### config.mk
export PLATFORM = ihp-sg13g2
export DESIGN_NAME = ptw_mem_arbiter
export DESIGN_NICKNAME = d
export VERILOG_FILES = /design/src/rtl/ptw_mem_arbiter.sv
export SDC_FILE = /design/constraint.sdc
export NUM_CORES = 1
export LEC_CHECK = 0
export ABC_CLOCK_PERIOD_IN_PS = 1500
export BUFFER_PORTS_ARGS = -buffer_cell sg13g2_buf_2
export CORE_ASPECT_RATIO = 1.4
export CORE_MARGIN = 20
export CORE_UTILIZATION = 39
export CTS_CLUSTER_SIZE = 6
export DETAILED_ROUTE_END_ITERATION = 6
export MAX_ROUTING_LAYER = Metal4
export PLACE_DENSITY = 0.67
export SLEW_MARGIN = 5
export SYNTH_ARGS = -nofsm -noshare
export SYNTH_HDL_FRONTEND = slang
export SYNTH_SLANG_ARGS = --single-unit
### constraint.sdc
create_clock -name clk -period 1.5 [get_ports clk]
set_clock_uncertainty 0.1 [all_clocks]
set_input_delay 0.3 -clock clk [delete_from_list [all_inputs] [get_ports clk]]
set_output_delay 0.3 -clock clk [all_outputs]
set_load 0.005 [all_outputs]
### src/rtl/ptw_mem_arbiter.sv
// Shares one RAM read port between the IMEM and DMEM page-table walkers.
// Round-robin grant, range-checked single-word reads, one response per walk.
module ptw_mem_arbiter #(
   parameter logic [31:0] RAM_BASE = 32'h8000_0000,
   parameter int unsigned MEMSIZE  = 50000000,
   parameter int unsigned RD_LAT   = 1
) (
   input  logic        clk,
   input  logic        rst,
   input  logic        req_i,
   input  logic [31:0] addr_i,
   input  logic        abort_i,
   output logic        resp_i,
   output logic [31:0] word_i,
   output logic        err_i,
   input  logic        req_d,
   input  logic [31:0] addr_d,
   input  logic        abort_d,
   output logic        resp_d,
   output logic [31:0] word_d,
   output logic        err_d,
   output logic        mem_re,
   output logic [31:0] mem_addr,
   input  logic [31:0] mem_rdata,
   output logic        busy,
   output logic        owner
);

   typedef enum logic [2:0] {S_IDLE, S_ISSUE, S_WAIT, S_RESP, S_GAP} state_t;

   // 33-bit bounds so the end of a RAM near 4 GiB cannot wrap to zero
   localparam logic [32:0] RAM_LO = {1'b0, RAM_BASE};
   localparam logic [32:0] RAM_HI = RAM_LO + (33'(MEMSIZE) << 2);
   localparam logic [2:0]  LAT    = 3'(RD_LAT);

   state_t      state_q;
   logic        owner_q;
   logic        rr_q;
   logic        busy_q;
   logic        ok_q;
   logic        kill_q;
   logic [2:0]  cnt_q;
   logic        mem_re_q;
   logic [31:0] mem_addr_q;
   logic        resp_i_q;
   logic        resp_d_q;
   logic [31:0] word_i_q;
   logic [31:0] word_d_q;
   logic        err_i_q;
   logic        err_d_q;

   logic        gnt_sel;
   logic [31:0] gnt_addr;
   logic [32:0] gnt_waddr;
   logic        gnt_ok;
   logic        kill;
   logic        ld_en;
   logic [31:0] ld_word;
   logic        ld_err;

   always_comb begin
      gnt_sel   = (req_i && req_d) ? rr_q : req_d;
      gnt_addr  = gnt_sel ? addr_d : addr_i;
      gnt_waddr = {1'b0, gnt_addr[31:2], 2'b00};
      gnt_ok    = (gnt_waddr >= RAM_LO) && (gnt_waddr < RAM_HI);
      // only an abort from the owner, while it still requests, cancels the reply
      kill      = kill_q || (owner_q ? (req_d && abort_d) : (req_i && abort_i));
      ld_en     = 1'b0;
      ld_word   = 32'h0;
      ld_err    = 1'b0;
      if (state_q == S_ISSUE && !ok_q) begin
         ld_en  = !kill;
         ld_err = 1'b1;
      end else if (state_q == S_WAIT && cnt_q == LAT) begin
         ld_en   = !kill;
         ld_word = mem_rdata;
      end
   end

   always_ff @(posedge clk or negedge rst) begin
      if (!rst) begin
         state_q    <= S_IDLE;
         owner_q    <= 1'b0;
         rr_q       <= 1'b0;
         busy_q     <= 1'b0;
         ok_q       <= 1'b0;
         kill_q     <= 1'b0;
         cnt_q      <= 3'd0;
         mem_re_q   <= 1'b0;
         mem_addr_q <= 32'h0;
         resp_i_q   <= 1'b0;
         resp_d_q   <= 1'b0;
         word_i_q   <= 32'h0;
         word_d_q   <= 32'h0;
         err_i_q    <= 1'b0;
         err_d_q    <= 1'b0;
      end else begin
         mem_re_q   <= 1'b0;
         mem_addr_q <= 32'h0;
         resp_i_q   <= 1'b0;
         resp_d_q   <= 1'b0;
         if (ld_en) begin
            if (owner_q) begin
               resp_d_q <= 1'b1;
               word_d_q <= ld_word;
               err_d_q  <= ld_err;
            end else begin
               resp_i_q <= 1'b1;
               word_i_q <= ld_word;
               err_i_q  <= ld_err;
            end
         end
         case (state_q)
            S_IDLE: begin
               if (req_i || req_d) begin
                  state_q  <= S_ISSUE;
                  owner_q  <= gnt_sel;
                  rr_q     <= !gnt_sel;
                  busy_q   <= 1'b1;
                  ok_q     <= gnt_ok;
                  kill_q   <= 1'b0;
                  // strobe is registered here so it lands in the ISSUE cycle
                  mem_re_q <= gnt_ok;
                  if (gnt_ok) mem_addr_q <= (gnt_addr - RAM_BASE) >> 2;
               end
            end
            S_ISSUE: begin
               kill_q <= kill;
               if (ok_q) begin
                  cnt_q   <= 3'd1;
                  state_q <= S_WAIT;
               end else begin
                  state_q <= S_RESP;
               end
            end
            S_WAIT: begin
               kill_q <= kill;
               if (cnt_q == LAT) begin
                  cnt_q   <= 3'd0;
                  state_q <= S_RESP;
               end else begin
                  cnt_q <= cnt_q + 3'd1;
               end
            end
            S_RESP: state_q <= S_GAP;
            S_GAP: begin
               state_q <= S_IDLE;
               busy_q  <= 1'b0;
               ok_q    <= 1'b0;
               kill_q  <= 1'b0;
            end
            default: state_q <= S_IDLE;
         endcase
      end
   end

   assign resp_i   = resp_i_q;
   assign word_i   = word_i_q;
   assign err_i    = err_i_q;
   assign resp_d   = resp_d_q;
   assign word_d   = word_d_q;
   assign err_d    = err_d_q;
   assign mem_re   = mem_re_q;
   assign mem_addr = mem_addr_q;
   assign busy     = busy_q;
   assign owner    = owner_q;

endmodule
### ihp-sg13g2_excerpts/config.mk
# Some lines of ihp-sg13g2/config.mk
# The design's config.mk overrides what is set with ?=.
export DONT_USE_CELLS += \
sg13g2_lgcp_1 \
sg13g2_sighold \
sg13g2_slgcp_1 \
sg13g2_dfrbp_2
export IO_PLACER_V ?= Metal2
export IO_PLACER_H ?= Metal3
export MIN_ROUTING_LAYER    ?= Metal2
export MAX_ROUTING_LAYER    ?= Metal5
### ihp-sg13g2_excerpts/tech.lef
# Some lines of ihp-sg13g2/lef/sg13g2_tech.lef
LAYER Metal2
  TYPE ROUTING ;
  DIRECTION VERTICAL ;
  PITCH 0.48 ;
  WIDTH 0.20 ;
END Metal2
LAYER Metal3
  TYPE ROUTING ;
  DIRECTION HORIZONTAL ;
  PITCH 0.42 ;
  WIDTH 0.20 ;
END Metal3
LAYER Metal4
  TYPE ROUTING ;
  DIRECTION VERTICAL ;
  PITCH 0.48 ;
  WIDTH 0.20 ;
END Metal4
LAYER Metal5
  TYPE ROUTING ;
  DIRECTION HORIZONTAL ;
  PITCH 0.42 ;
  WIDTH 0.20 ;
END Metal5
# Some lines of ihp-sg13g2/lef/sg13g2_stdcell.lef
SITE CoreSite
  CLASS CORE ;
  SIZE 0.48 BY 3.78 ;
END CoreSite
### ihp-sg13g2_excerpts/setRC.tcl
# Some lines of ihp-sg13g2/setRC.tcl
# Resistance in kohm and capacitance in pF, per um of wire. Final timing uses extracted values instead.
set_layer_rc -layer Metal2 -resistance 2.53519E-03 -capacitance 1.69121E-04
set_layer_rc -layer Metal3 -resistance 1.54329E-03 -capacitance 1.82832E-04
set_layer_rc -layer Metal4 -resistance 6.31424E-04 -capacitance 1.66454E-04
set_layer_rc -layer Metal5 -resistance 6.84051E-04 -capacitance 8.57431E-05
set_wire_rc -signal -resistance 2.07259E-03 -capacitance 1.73072E-04
set_wire_rc -clock -resistance 2.48603E-03 -capacitance 1.44812E-04
### ihp-sg13g2_excerpts/cells.lib
/* Parts of the Liberty data used for synthesis and timing (excerpt, values as in the source). It
   holds, for a selection of cell families, the type with the most instances after synthesis of run
   1. It also covers part of the worst setup path after synthesis of run 1. Delay tables are given
   for some arcs of that path. Everything else is left out. */
/* ihp-sg13g2/lib/sg13g2_stdcell_typ_1p20V_25C.lib */
library (sg13g2_stdcell_typ_1p20V_25C) {
  delay_model : table_lookup;
  capacitive_load_unit (1,pf);
  leakage_power_unit : "1pW";
  time_unit : "1ns";
  voltage_unit : "1V";
  nom_temperature : 25;
  nom_voltage : 1.2;
  operating_conditions (sg13g2_stdcell_typ_1p20V_25C) {
    process : 1;
    temperature : 25;
    voltage : 1.2;
  }
  lu_table_template (TIMING_DELAY_7x7ds1) {
    variable_1 : input_net_transition;
    variable_2 : total_output_net_capacitance;
  }
  cell (sg13g2_and2_1) {
    area : 9.072;
    cell_leakage_power : 137.61;
    pin (X) {
      direction : "output";
      function : "(A*B)";
      timing () {
        related_pin : "A";
        timing_sense : positive_unate;
        timing_type : combinational;
        cell_rise (TIMING_DELAY_7x7ds1) {
          index_1 ("0.0186, 0.0966, 0.174, 0.3294, 0.6408, 1.263, 2.5074");
          index_2 ("0.001, 0.0234, 0.039, 0.0648, 0.108, 0.18, 0.3");
          values ( \
            "0.0662975, 0.135082, 0.178785, 0.250414, 0.370133, 0.569514, 0.901405", \
            "0.0984872, 0.168245, 0.211872, 0.283658, 0.403311, 0.603293, 0.934841", \
            "0.119611, 0.190195, 0.234048, 0.305842, 0.425474, 0.624939, 0.957404", \
            "0.149466, 0.222967, 0.266575, 0.337999, 0.457728, 0.657588, 0.989787", \
            "0.189275, 0.270038, 0.31354, 0.384691, 0.503639, 0.703789, 1.03538", \
            "0.24278, 0.336912, 0.380839, 0.4522, 0.570777, 0.769751, 1.10164", \
            "0.314294, 0.430414, 0.478318, 0.550556, 0.670703, 0.870141, 1.2022" \
          );
        }
      }
    }
    pin (A) {
      direction : "input";
      capacitance : 0.00254256;
    }
    pin (B) {
      direction : "input";
      capacitance : 0.00253612;
    }
  }
  cell (sg13g2_buf_8) {
    area : 23.5872;
    pin (X) {
      direction : "output";
      function : "A";
      timing () {
        related_pin : "A";
        timing_sense : positive_unate;
        timing_type : combinational;
        cell_rise (TIMING_DELAY_7x7ds1) {
          index_1 ("0.0186, 0.0966, 0.174, 0.3294, 0.6408, 1.263, 2.5074");
          index_2 ("0.001, 0.1872, 0.312, 0.5184, 0.864, 1.44, 2.4");
          values ( \
            "0.0558704, 0.128711, 0.172578, 0.244419, 0.365035, 0.565099, 0.898737", \
            "0.0936785, 0.167695, 0.211413, 0.283443, 0.403843, 0.604508, 0.938082", \
            "0.118276, 0.194256, 0.23788, 0.309986, 0.430223, 0.630608, 0.964049", \
            "0.153844, 0.234287, 0.277558, 0.348997, 0.468887, 0.668695, 1.00243", \
            "0.202884, 0.292883, 0.335451, 0.406911, 0.526009, 0.725633, 1.05896", \
            "0.269509, 0.377137, 0.419155, 0.489546, 0.608051, 0.806617, 1.13888", \
            "0.359444, 0.487487, 0.536873, 0.606497, 0.725066, 0.923544, 1.25452" \
          );
        }
      }
    }
    pin (A) {
      direction : "input";
      capacitance : 0.00856578;
    }
  }
  cell (sg13g2_dfrbpq_1) {
    area : 48.9888;
    cell_leakage_power : 510.516;
    pin (Q) {
      direction : "output";
      function : "IQ";
    }
    pin (CLK) {
      direction : "input";
      capacitance : 0.00276968;
    }
    pin (D) {
      direction : "input";
      capacitance : 0.00141962;
    }
    pin (RESET_B) {
      direction : "input";
      capacitance : 0.00508666;
    }
    ff (IQ,IQN) {
      clear : "RESET_B'";
      clocked_on : "CLK";
      next_state : "D";
    }
  }
  cell (sg13g2_mux2_1) {
    area : 18.144;
    cell_leakage_power : 246.339;
    pin (X) {
      direction : "output";
      function : "(!S*A0)+(S*A1)";
    }
    pin (A0) {
      direction : "input";
      capacitance : 0.00278055;
    }
    pin (A1) {
      direction : "input";
      capacitance : 0.00288461;
    }
    pin (S) {
      direction : "input";
      capacitance : 0.00505031;
    }
  }
  cell (sg13g2_o21ai_1) {
    area : 9.072;
    pin (Y) {
      direction : "output";
      function : "!((A1+A2)*B1)";
      timing () {
        related_pin : "A2";
        timing_sense : negative_unate;
        timing_type : combinational;
        cell_rise (TIMING_DELAY_7x7ds1) {
          index_1 ("0.0186, 0.0966, 0.174, 0.3294, 0.6408, 1.263, 2.5074");
          index_2 ("0.001, 0.0234, 0.039, 0.0648, 0.108, 0.18, 0.3");
          values ( \
            "0.0584838, 0.216364, 0.323736, 0.501108, 0.797254, 1.29094, 2.11355", \
            "0.0878974, 0.251992, 0.359716, 0.537206, 0.834034, 1.32767, 2.1505", \
            "0.108542, 0.286795, 0.394957, 0.572486, 0.869307, 1.3633, 2.186", \
            "0.138326, 0.351492, 0.466028, 0.646014, 0.942668, 1.43697, 2.25916", \
            "0.182284, 0.454787, 0.590403, 0.787454, 1.09313, 1.58775, 2.4096", \
            "0.246029, 0.602823, 0.773941, 1.01491, 1.36082, 1.8818, 2.7062", \
            "0.341258, 0.812032, 1.03885, 1.34698, 1.78162, 2.39048, 3.28783" \
          );
        }
      }
    }
    pin (A1) {
      direction : "input";
      capacitance : 0.00337155;
    }
    pin (A2) {
      direction : "input";
      capacitance : 0.0033406;
    }
    pin (B1) {
      direction : "input";
      capacitance : 0.00320963;
    }
  }
}
; Use of the excerpt's cells after synthesis of run 1
[synth_cells_by_type]
columns = cell_type, n, area_um2
row1 = dfrbpq_1, 106, 5192.8
row2 = mux2_1, 94, 1705.5
row3 = and2_1, 59, 535.2
row4 = buf_8, 9, 212.3
row5 = o21ai_1, 9, 81.6
row6 = types not in the excerpt (29), 92, 908.9
row7 = total, 369, 8636.4

; Worst setup path after synthesis of run 1, arc by arc
; No wires, ideal clock.
[synth_path_start]
kind = input to register
input_arrival_ns = 0.3000
[synth_arcs]
columns = cell_type, pins, edges, input_transition_ns, output_load_pF, arc_delay_ns
row1 = or4_1, A->X, fall->fall, 0.0000, 0.0032, 0.1884
row2 = o21ai_1, A2->Y, fall->rise, 0.0426, 0.0031, 0.0824
row3 = a22oi_1, A1->Y, rise->fall, 0.0706, 0.0030, 0.0745
row4 = a221oi_1, B2->Y, fall->rise, 0.0527, 0.0039, 0.1455
row5 = buf_4, A->X, rise->rise, 0.1191, 0.0328, 0.1478
row6 = buf_8, A->X, rise->rise, 0.0528, 0.0254, 0.0821
row7 = and2_1, A->X, rise->rise, 0.0277, 0.0014, 0.0713
[synth_capture]
arrival_time_ns = 1.0920
t_required_ns = 1.2842
setup_slack_ns = 0.1922

==> impl_metrics.json, run 1 <==
{
  "nets": 729,
  "via_per_inst": 5.58,
  "io_buffers": 194,
  "final_cell_mix": "buf_2 (204), dfrbpq_1 (106), mux2_1 (94)",
  "place_area_um2": 10700,
  "final_cell_area_um2": 11500,
  "area_growth_pct": 33.1,
  "rows": 45,
  "antenna_found_initial": 0,
  "switching_share": 0.192,
  "ioPinCount": 205,
  "maxSlewHeadroom": 0.899,
  "final_cell_count_no_fill": 631,
  "fmax_mhz": 713,
  "synth-seq-cells": 106,
  "via_count": 3519,
  "grt_overflow": 0,
  "combPwrFrac": 0.187,
  "numCtsBuffers": 17,
  "period_needed_ns": 1.40,
  "status": "complete, but fails checks",
  "final_common_cell": "buf_2",
  "synth.avg_cell_area_um2": 23.4,
  "synth-seq-area-share": 0.601,
  "dr.pass1.iters": 4,
  "clkTransAtPathRegs_ns": 0.03,
  "grt_pass1_vias": 3983,
  "synth.distinct_cells": 34,
  "drtIter0Drc": 100,
  "coreArea_um2": 21300,
  "setup.worst_path.end_class": "flip-flop",
  "hold_path.class": "input pin to asynchronous set/reset pin",
  "peakVddDrop_v": 0.00786,
  "critPathKind": "flip-flop to flip-flop",
  "cts-root-buf": "buf_8",
  "hold_viol": 0,
  "regToRegSetupSlack_ns": 0.1,
  "antenna_left": 0,
  "max_cap_viol_count": 0,
  "die_y_um": 216,
  "clockBufferDepth": 2,
  "power_frac_seq": 0.543,
  "syn-instance-count": 369,
  "start_util": 0.405,
  "die_x_um": 166,
  "synth_warnings": 1,
  "drv_fanout": 1,
  "grtUsageTotal": 0.105,
  "grt_max_degree": 17,
  "drc": 0,
  "reg2reg_from": "cnt_q[0]",
  "cts.sinks": 106,
  "switching_power_mw": 1.71,
  "tightest_slew_ns": 0.253,
  "p_leak_nw": 702,
  "gp_congestion": 0.790,
  "violations": "fanout limit",
  "clk_latency_ns": 0.29,
  "routed_wl_um": 19800,
  "startpoint_type": "flip-flop",
  "worst_ep_arrival_time_ns": 1.48,
  "drive_gt1_frac": 0.379,
  "worst-endpoint-required_ns": 1.58,
  "cellPowerDensity_nw_per_um2": 774,
  "num_tap_cells": 0,
  "die_area_um2": 35800,
  "n_antenna_cell": 0,
  "internal_power_mw": 7.19,
  "r2r_cells": 7,
  "dp_hpwl_um": 16500,
  "slew_viol_final": 0,
  "path_max_fanout": 8,
  "cts.htree.levels": 4,
  "r2r_end": "word_i[5]",
  "cts_tree": "done",
  "setup_viol": 0,
  "cts_setup_buffers": 0,
  "p_clk_frac": 0.270,
  "synth_area_um2": 8640,
  "wire_per_inst_um": 31.4,
  "grt_pass1_wl_um": 30100,
  "fill_cells": 1126,
  "rsz0062_at_grt": "no",
  "dp.cells": 608,
  "period_share": 0.935
}
## kinds of logic after synthesis
kind of cell,share of synthesized area
AOI/OAI and AO/OA,0.0269
xor gates and xnor gates,0.00336
buffers and inverters,0.0456
DFF,0.601
muxes,0.197
other,0.000840
and+or+nand+nor,0.125
## sequential cells by signal (all words and copies together), names as in the netlist
name / count
word_d: 32
resp_d: 1
err_d: 1
kill_q: 1
word_i: 32
state_q: 3
resp_i: 1
mem_addr: 26
rr_q: 1
mem_re: 1
busy: 1
ok_q: 1
err_i: 1
owner: 1
cnt_q: 3
## area by class of cell
type                    count  area (um^2)  share of cell area
repair buffers            258         2400               0.208
tie cells                   6         43.5             0.00379
clock buffers              17          749              0.0652
multi-input cells         232         3050               0.265
clock inverters             6         32.7             0.00284
flip-flops and latches    106         5190               0.452
inverters                   6         32.7             0.00284
## cell usage after synthesis
cell type / n / area (um^2)
o21ai_1: 9 / 81.6
and2_2: 1 / 10.9
or4_1: 2 / 29.0
nand2b_2: 1 / 14.5
a22oi_1: 3 / 32.5
nand4_1: 3 / 32.7
and3_1: 3 / 38.1
buf_1: 8 / 58.1
buf_4: 5 / 72.6
nor3_1: 3 / 27.2
and2_1: 59 / 535
tielo: 1 / 7.26
or3_1: 1 / 12.7
nand2b_1: 2 / 18.1
nor4_2: 1 / 21.8
nand3b_1: 4 / 50.8
dfrbpq_1: 106 / 5190
or2_1: 2 / 18.1
xnor2_1: 2 / 29.0
and4_1: 2 / 29.0
a221oi_1: 2 / 29.0
inv_1: 6 / 32.7
buf_8: 9 / 212
mux2_1: 94 / 1710
nor2_2: 1 / 10.9
a21o_1: 2 / 25.4
nor4_1: 2 / 21.8
buf_2: 2 / 18.1
nor2b_1: 2 / 18.1
nor2_1: 9 / 65.3
nand2_2: 1 / 10.9
nand2_1: 9 / 65.3
a21oi_1: 7 / 63.5
nand3_1: 5 / 45.4
## worst max path at each step
stage | start | to | cells past startpoint
after floorplan | addr_d[12] | mem_addr[10] | 7
after global placement | addr_d[12] | mem_addr[2] | 8
after detailed placement | addr_d[12] | mem_addr[2] | 8
after CTS | cnt_q[0] | word_i[5] | 7
after global routing | cnt_q[0] | word_i[5] | 7
final | cnt_q[0] | word_i[5] | 7
## routing by layer
layer,global-route usage,part of all wire,vias up,wire (um)
Metal5,-,0,-,0
Metal4,0,0.011,0,214
Metal3,0.136,0.52,33,10200
Metal2,0.168,0.47,1605,9360
Metal1,-,-,1881,-
## timing repair
item / CTS / global route
resized for setup: 1 / 2
setup endpoints to repair: 1 / 14
endpoints found under the hold margin: 0 / 0
hold buffers: 0 / 0
## critical path, cell delays in order (launching register included)
cell      delay (ns)
dfrbpq_1        0.22
nor2b_2         0.15
nand4_1         0.13
a21oi_1         0.12
nor2b_2         0.16
buf_1           0.13
buf_8           0.11
mux2_1          0.16
## power by group through the flow
stage / Sequential [mW] / Clock, mW / Combinational [mW]
5_1_grt: 4.89 / 2.56 / 1.81
3_3_place_gp: 4.86 / 0 / 1.64
2_1_floorplan: 4.83 / 0 / 0.942
3_5_place_dp: 4.87 / 0 / 1.68
6_report: 4.84 / 2.41 / 1.66
4_1_cts: 4.84 / 2.46 / 1.68
## stage by stage
stage                     hold slack [ns]  power [mW]  setup WS (ns)  TNS [ns]  utilization
after detailed placement            0.191        6.55        -0.0768     -1.05        0.502
after floorplan                     0.169        5.77          0.192         0            -
after global routing                0.137        9.25        0.00104         0        0.539
final                               0.156        8.90         0.0969         0        0.539
after global placement              0.176        6.50        -0.0624     -1.10        0.502
after CTS                           0.135        8.99         0.0439         0        0.539
(Power assumes the default switching activity.)
==> inputs of run 2 (changes only) <==
SETUP_SLACK_MARGIN = 0.1   (was not set)
==> run 2 against run 1 <==
Against the previous run: the flow still finishes with violations (fanout limit); non-clock buffer count grew 1; global-route usage is the same; clock power is essentially flat; worst hold slack is essentially flat; sequential power is essentially flat; power grew 0.16%; critical path depth is the same; die area is the same; final area grew 0.14%; largest cell class unchanged; largest power group unchanged.
==> impl_metrics.json, run 2 (synthesized netlist as in run 1, its figures left out) <==
{
  "coreArea_um2": 21300,
  "hold_viol": 0,
  "drtIter0Drc": 104,
  "antenna_left": 0,
  "cts-root-buf": "buf_8",
  "via_count": 3522,
  "io_buffers": 194,
  "final_cell_mix": "buf_2 (205), dfrbpq_1 (102), mux2_1 (94)",
  "grtUsageTotal": 0.105,
  "start_util": 0.405,
  "r2r_cells": 7,
  "period_needed_ns": 1.32,
  "cts.sinks": 106,
  "rsz0062_at_grt": "no",
  "final_common_cell": "buf_2",
  "dr.pass1.iters": 4,
  "drv_fanout": 1,
  "status": "complete, but fails checks",
  "fin_util": 0.540,
  "final_cell_count_no_fill": 632,
  "tightest_slew_ns": 0.241,
  "reg2reg_from": "state_q[2]",
  "grt_overflow": 0,
  "max_cap_viol_count": 0,
  "drive_gt1_frac": 0.386,
  "p_leak_nw": 701,
  "cts_tree": "done",
  "grt_pass1_wl_um": 30100,
  "rows": 45,
  "die_y_um": 216,
  "die_area_um2": 35800,
  "ioPinCount": 205,
  "critPathLaunch": "state_q[2]",
  "clockBufferDepth": 2,
  "worst_ep_arrival_time_ns": 1.39,
  "gp_congestion": 0.790,
  "n_antenna_cell": 0,
  "num_tap_cells": 0,
  "clk_latency_ns": 0.29,
  "critPathKind": "flip-flop to flip-flop",
  "startpoint_type": "flip-flop",
  "numCtsBuffers": 17,
  "wire_per_inst_um": 31.4,
  "grt_max_degree": 17,
  "nets": 730,
  "via_per_inst": 5.57,
  "area_growth_pct": 33.3,
  "slew_viol_final": 0,
  "dp.cells": 608,
  "clkTransAtPathRegs_ns": 0.03,
  "die_x_um": 166,
  "grt_pass1_vias": 3983,
  "cellPowerDensity_nw_per_um2": 775,
  "fmax_mhz": 759,
  "peakVddDrop_v": 0.00805,
  "violations": "fanout limit",
  "maxSlewHeadroom": 0.904,
  "dp_hpwl_um": 16500,
  "cts_hold_buf": 0,
  "hold_path.class": "input pin to asynchronous set/reset pin",
  "drc": 0,
  "antenna_found_initial": 0,
  "period_share": 0.878,
  "worst-endpoint-required_ns": 1.58,
  "fill_cells": 1126,
  "routed_wl_um": 19800,
  "setup_viol": 0,
  "path_max_fanout": 8,
  "setup.worst_path.end_class": "flip-flop",
  "cts.htree.levels": 4
}
[run 2: cell types whose count changed in the layout (fill, tap and decap cells not counted)]
cell,before,now
dfrbpq_2,0,4
dfrbpq_1,106,102
buf_2,204,205
[run 2: report_power, final]
part / switching, mW / internal (mW)
clock network: 0.797 / 1.61
logic: 0.693 / 0.973
registers: 0.223 / 4.62
total: 1.71 / 7.20
[run 2: metal layers]
layer / vias up / GRT usage / wire [um]
Metal5: - / - / 0
Metal4: 0 / 0 / 156
Metal3: 30 / 0.136 / 10200
Metal2: 1610 / 0.168 / 9440
Metal1: 1882 / - / -
[run 2: metrics by stage]
stage	instance area, um^2	total power, mW	setup TNS, ns	hold WS, ns	setup slack [ns]
after floorplan	8670	5.77	0	0.169	0.192
after global placement	10700	6.50	-1.10	0.176	-0.0624
after detailed placement	10700	6.55	-1.05	0.191	-0.0768
after CTS	11500	8.99	0	0.135	0.104
after global routing	11500	9.27	0	0.137	0.0944
final	11500	8.92	0	0.156	0.183
[run 2: worst paths after layout]
check,slack [ns],endpoint
setup / recovery,0.18,word_i[23]
hold / removal,0.16,word_d[24]
setup reg to reg,0.18,word_i[23]
hold reg to reg,0.19,busy
max in group asynchronous,0.71,word_d[6]
min in group clk,0.17,mem_addr[5]
[run 2: cell type report]
cell class,instances,area (um^2),area share
flip-flops and latches,106,5200,0.452
inverters,6,32.7,0.00284
multi-input cells,232,3050,0.265
clock buffers,17,749,0.0651
repair buffers,259,2400,0.209
clock inverters,6,32.7,0.00284
tie cells,6,43.5,0.00378
[run 2: worst max-delay path, cell delays in order, from the launching register on]
cell and delay [ns]:
dfrbpq_2 0.22, nand2b_1 0.11, or3_1 0.14, a21oi_1 0.10, nor2b_2 0.16, buf_8 0.11, buf_1 0.10, mux2_1 0.17
[run 2: repair_timing]
action,4_1_cts,5_1_grt
endpoints found under the setup margin,30,59
gates resized for setup,3,5
setup buffers,0,1
endpoints found under the hold margin,0,0
pin swaps,0,3
==> inputs of run 3 (changes only) <==
ABC_CLOCK_PERIOD_IN_PS = not set   (was 1500)
BUFFER_PORTS_ARGS = not set   (was -buffer_cell sg13g2_buf_2)
CORE_UTILIZATION = 55   (was 39)
DONT_BUFFER_PORTS = 1   (was not set)
PLACE_DENSITY = 0.74   (was 0.67)
==> run 3 against run 2 <==
Against the previous run: the run still ends with fanout limit unresolved; final area fell by 16%; sequential share of layout area is 8.9 points higher; final cell count shrank 33%; critical path depth is 3 higher; non-clock buffer count decreased by 209; core utilization up 9.4 points; die area decreased by 23%; sequential cell count unchanged; critical endpoint is now word_d[3]; largest power group unchanged.
==> impl_metrics.json, run 3 (synthesized netlist as in run 1, its figures left out) <==
{
  "drtIter0Drc": 118,
  "drc": 0,
  "grt_pass1_wl_um": 24300,
  "cellPowerDensity_nw_per_um2": 886,
  "r2r_cells": 10,
  "period_needed_ns": 1.35,
  "maxSlewHeadroom": 0.910,
  "cts-root-buf": "buf_8",
  "antenna_left": 0,
  "fill_cells": 685,
  "tightest_slew_ns": 0.226,
  "clk_latency_ns": 0.29,
  "peakVddDrop_v": 0.00829,
  "gp_congestion": 0.798,
  "power_frac_seq": 0.580,
  "setup_tns_ns": 0,
  "start_util": 0.569,
  "antenna_found_initial": 0,
  "grt_overflow": 0,
  "worst_ep_arrival_time_ns": 1.43,
  "cts_tree": "done",
  "r2r_end": "word_d[3]",
  "clockBufferDepth": 2,
  "status": "complete, but fails checks",
  "num_tap_cells": 0,
  "io_buffers": 0,
  "cts.sinks": 106,
  "drive_gt1_frac": 0.123,
  "die_area_um2": 27500,
  "final_common_cell": "dfrbpq_1",
  "switching_power_mw": 1.57,
  "period_share": 0.901,
  "critPathKind": "flip-flop to flip-flop",
  "critPathLaunch": "state_q[0]",
  "nets": 521,
  "p_leak_nw": 420,
  "cp-endpoint": "word_d[3]",
  "dr.pass1.iters": 4,
  "rsz0062_at_grt": "yes",
  "via_count": 2846,
  "combPwrFrac": 0.142,
  "reg2reg_from": "state_q[0]",
  "internal_power_mw": 6.96,
  "setup.worst_path.end_class": "flip-flop",
  "pre_cts_ws_ns": 0.00860,
  "cts_hold_buf": 0,
  "clkTransAtPathRegs_ns": 0.03,
  "fmax_mhz": 740,
  "wire_per_inst_um": 40.1,
  "slew_viol_final": 0,
  "area_growth_pct": 11.4,
  "grt_pass1_vias": 2961,
  "violations": "fanout limit",
  "coreArea_um2": 15200,
  "max_cap_viol_count": 0,
  "rows": 38,
  "hold_viol": 0,
  "worst-endpoint-required_ns": 1.58,
  "n_antenna_cell": 0,
  "ioPinCount": 205,
  "setup_viol": 0,
  "switching_share": 0.184,
  "routed_wl_um": 17000,
  "die_x_um": 146,
  "metal3_length_um": 8160,
  "drv_fanout": 1,
  "startpoint_type": "flip-flop",
  "wl_metal2_um": 8510,
  "hold_path.class": "input pin to asynchronous set/reset pin",
  "grtUsageTotal": 0.115,
  "path_max_fanout": 4,
  "p_clk_frac": 0.278,
  "via_per_inst": 6.73,
  "cts.htree.levels": 4,
  "layout_setup_ws_ns": 0.149,
  "metal4_wirelength_um": 303,
  "final_cell_mix": "dfrbpq_1 (103), mux2_1 (94), and2_1 (59)",
  "grt_max_degree": 107,
  "numCtsBuffers": 17,
  "regToRegSetupSlack_ns": 0.15,
  "dp_hpwl_um": 13700,
  "die_y_um": 188
}
[run 3: how the worst min path moves through the flow]
| stage | to | slack [ns] |
|---|---|---|
| final | resp_d | 0.004 |
| after detailed placement | cnt_q[2] | 0.21 |
| after floorplan | busy | 0.17 |
| after CTS | resp_d | 0.01 |
| after global placement | rr_q | 0.21 |
| after global routing | word_d[18] | 0.02 |
[run 3: final cells by class]
class	instances	area (um^2)	area share
clock buffers	17	749	0.0779
clock inverters	6	32.7	0.00339
inverters	6	32.7	0.00339
multi-input cells	232	3050	0.317
flip-flops and latches	106	5200	0.540
tie cells	6	43.5	0.00453
repair buffers	50	513	0.0534
[run 3: layer usage]
layer / track usage / up-vias / part of all wire
Metal1: - / 1458 / -
Metal3: 0.138 / 65 / 0.48
Metal2: 0.197 / 1323 / 0.50
Metal4: 0.00150 / 0 / 0.018
Metal5: - / - / 0
[run 3: worst max-delay path, cell delays in order, from the launching register on]
cell and delay (ns):
dfrbpq_2 0.20, nor2_2 0.09, buf_8 0.09, nand2_2 0.06
nor4_2 0.16, buf_1 0.11, buf_1 0.07, buf_1 0.08
buf_2 0.08, and2_1 0.09, mux2_1 0.10
[run 3: metrics by stage]
step	cell area, um^2	hold slack [ns]	std cells	total power [mW]	utilization
2_1_floorplan	8670	0.169	374	5.77	-
3_3_place_gp	8710	0.209	391	6.06	0.574
3_5_place_dp	8710	0.213	391	6.11	0.574
4_1_cts	9540	0.00983	419	8.51	0.629
5_1_grt	9620	0.0241	423	8.81	0.634
6_report	9620	0.00386	423	8.52	0.634
[run 3: repair_timing]
action	CTS	global route
setup buffers	5	4
setup endpoints to repair	19	75
gates resized for setup	2	13
pin swaps	1	7
[run 3: power by group through the flow]
stage                     sequential (mW)  combinational [mW]  clock (mW)
after floorplan                      4.83               0.942           0
after global placement               4.98                1.08           0
after detailed placement             4.99                1.12           0
after CTS                            4.96                1.15        2.41
after global routing                 5.00                1.31        2.50
final                                4.94                1.21        2.37
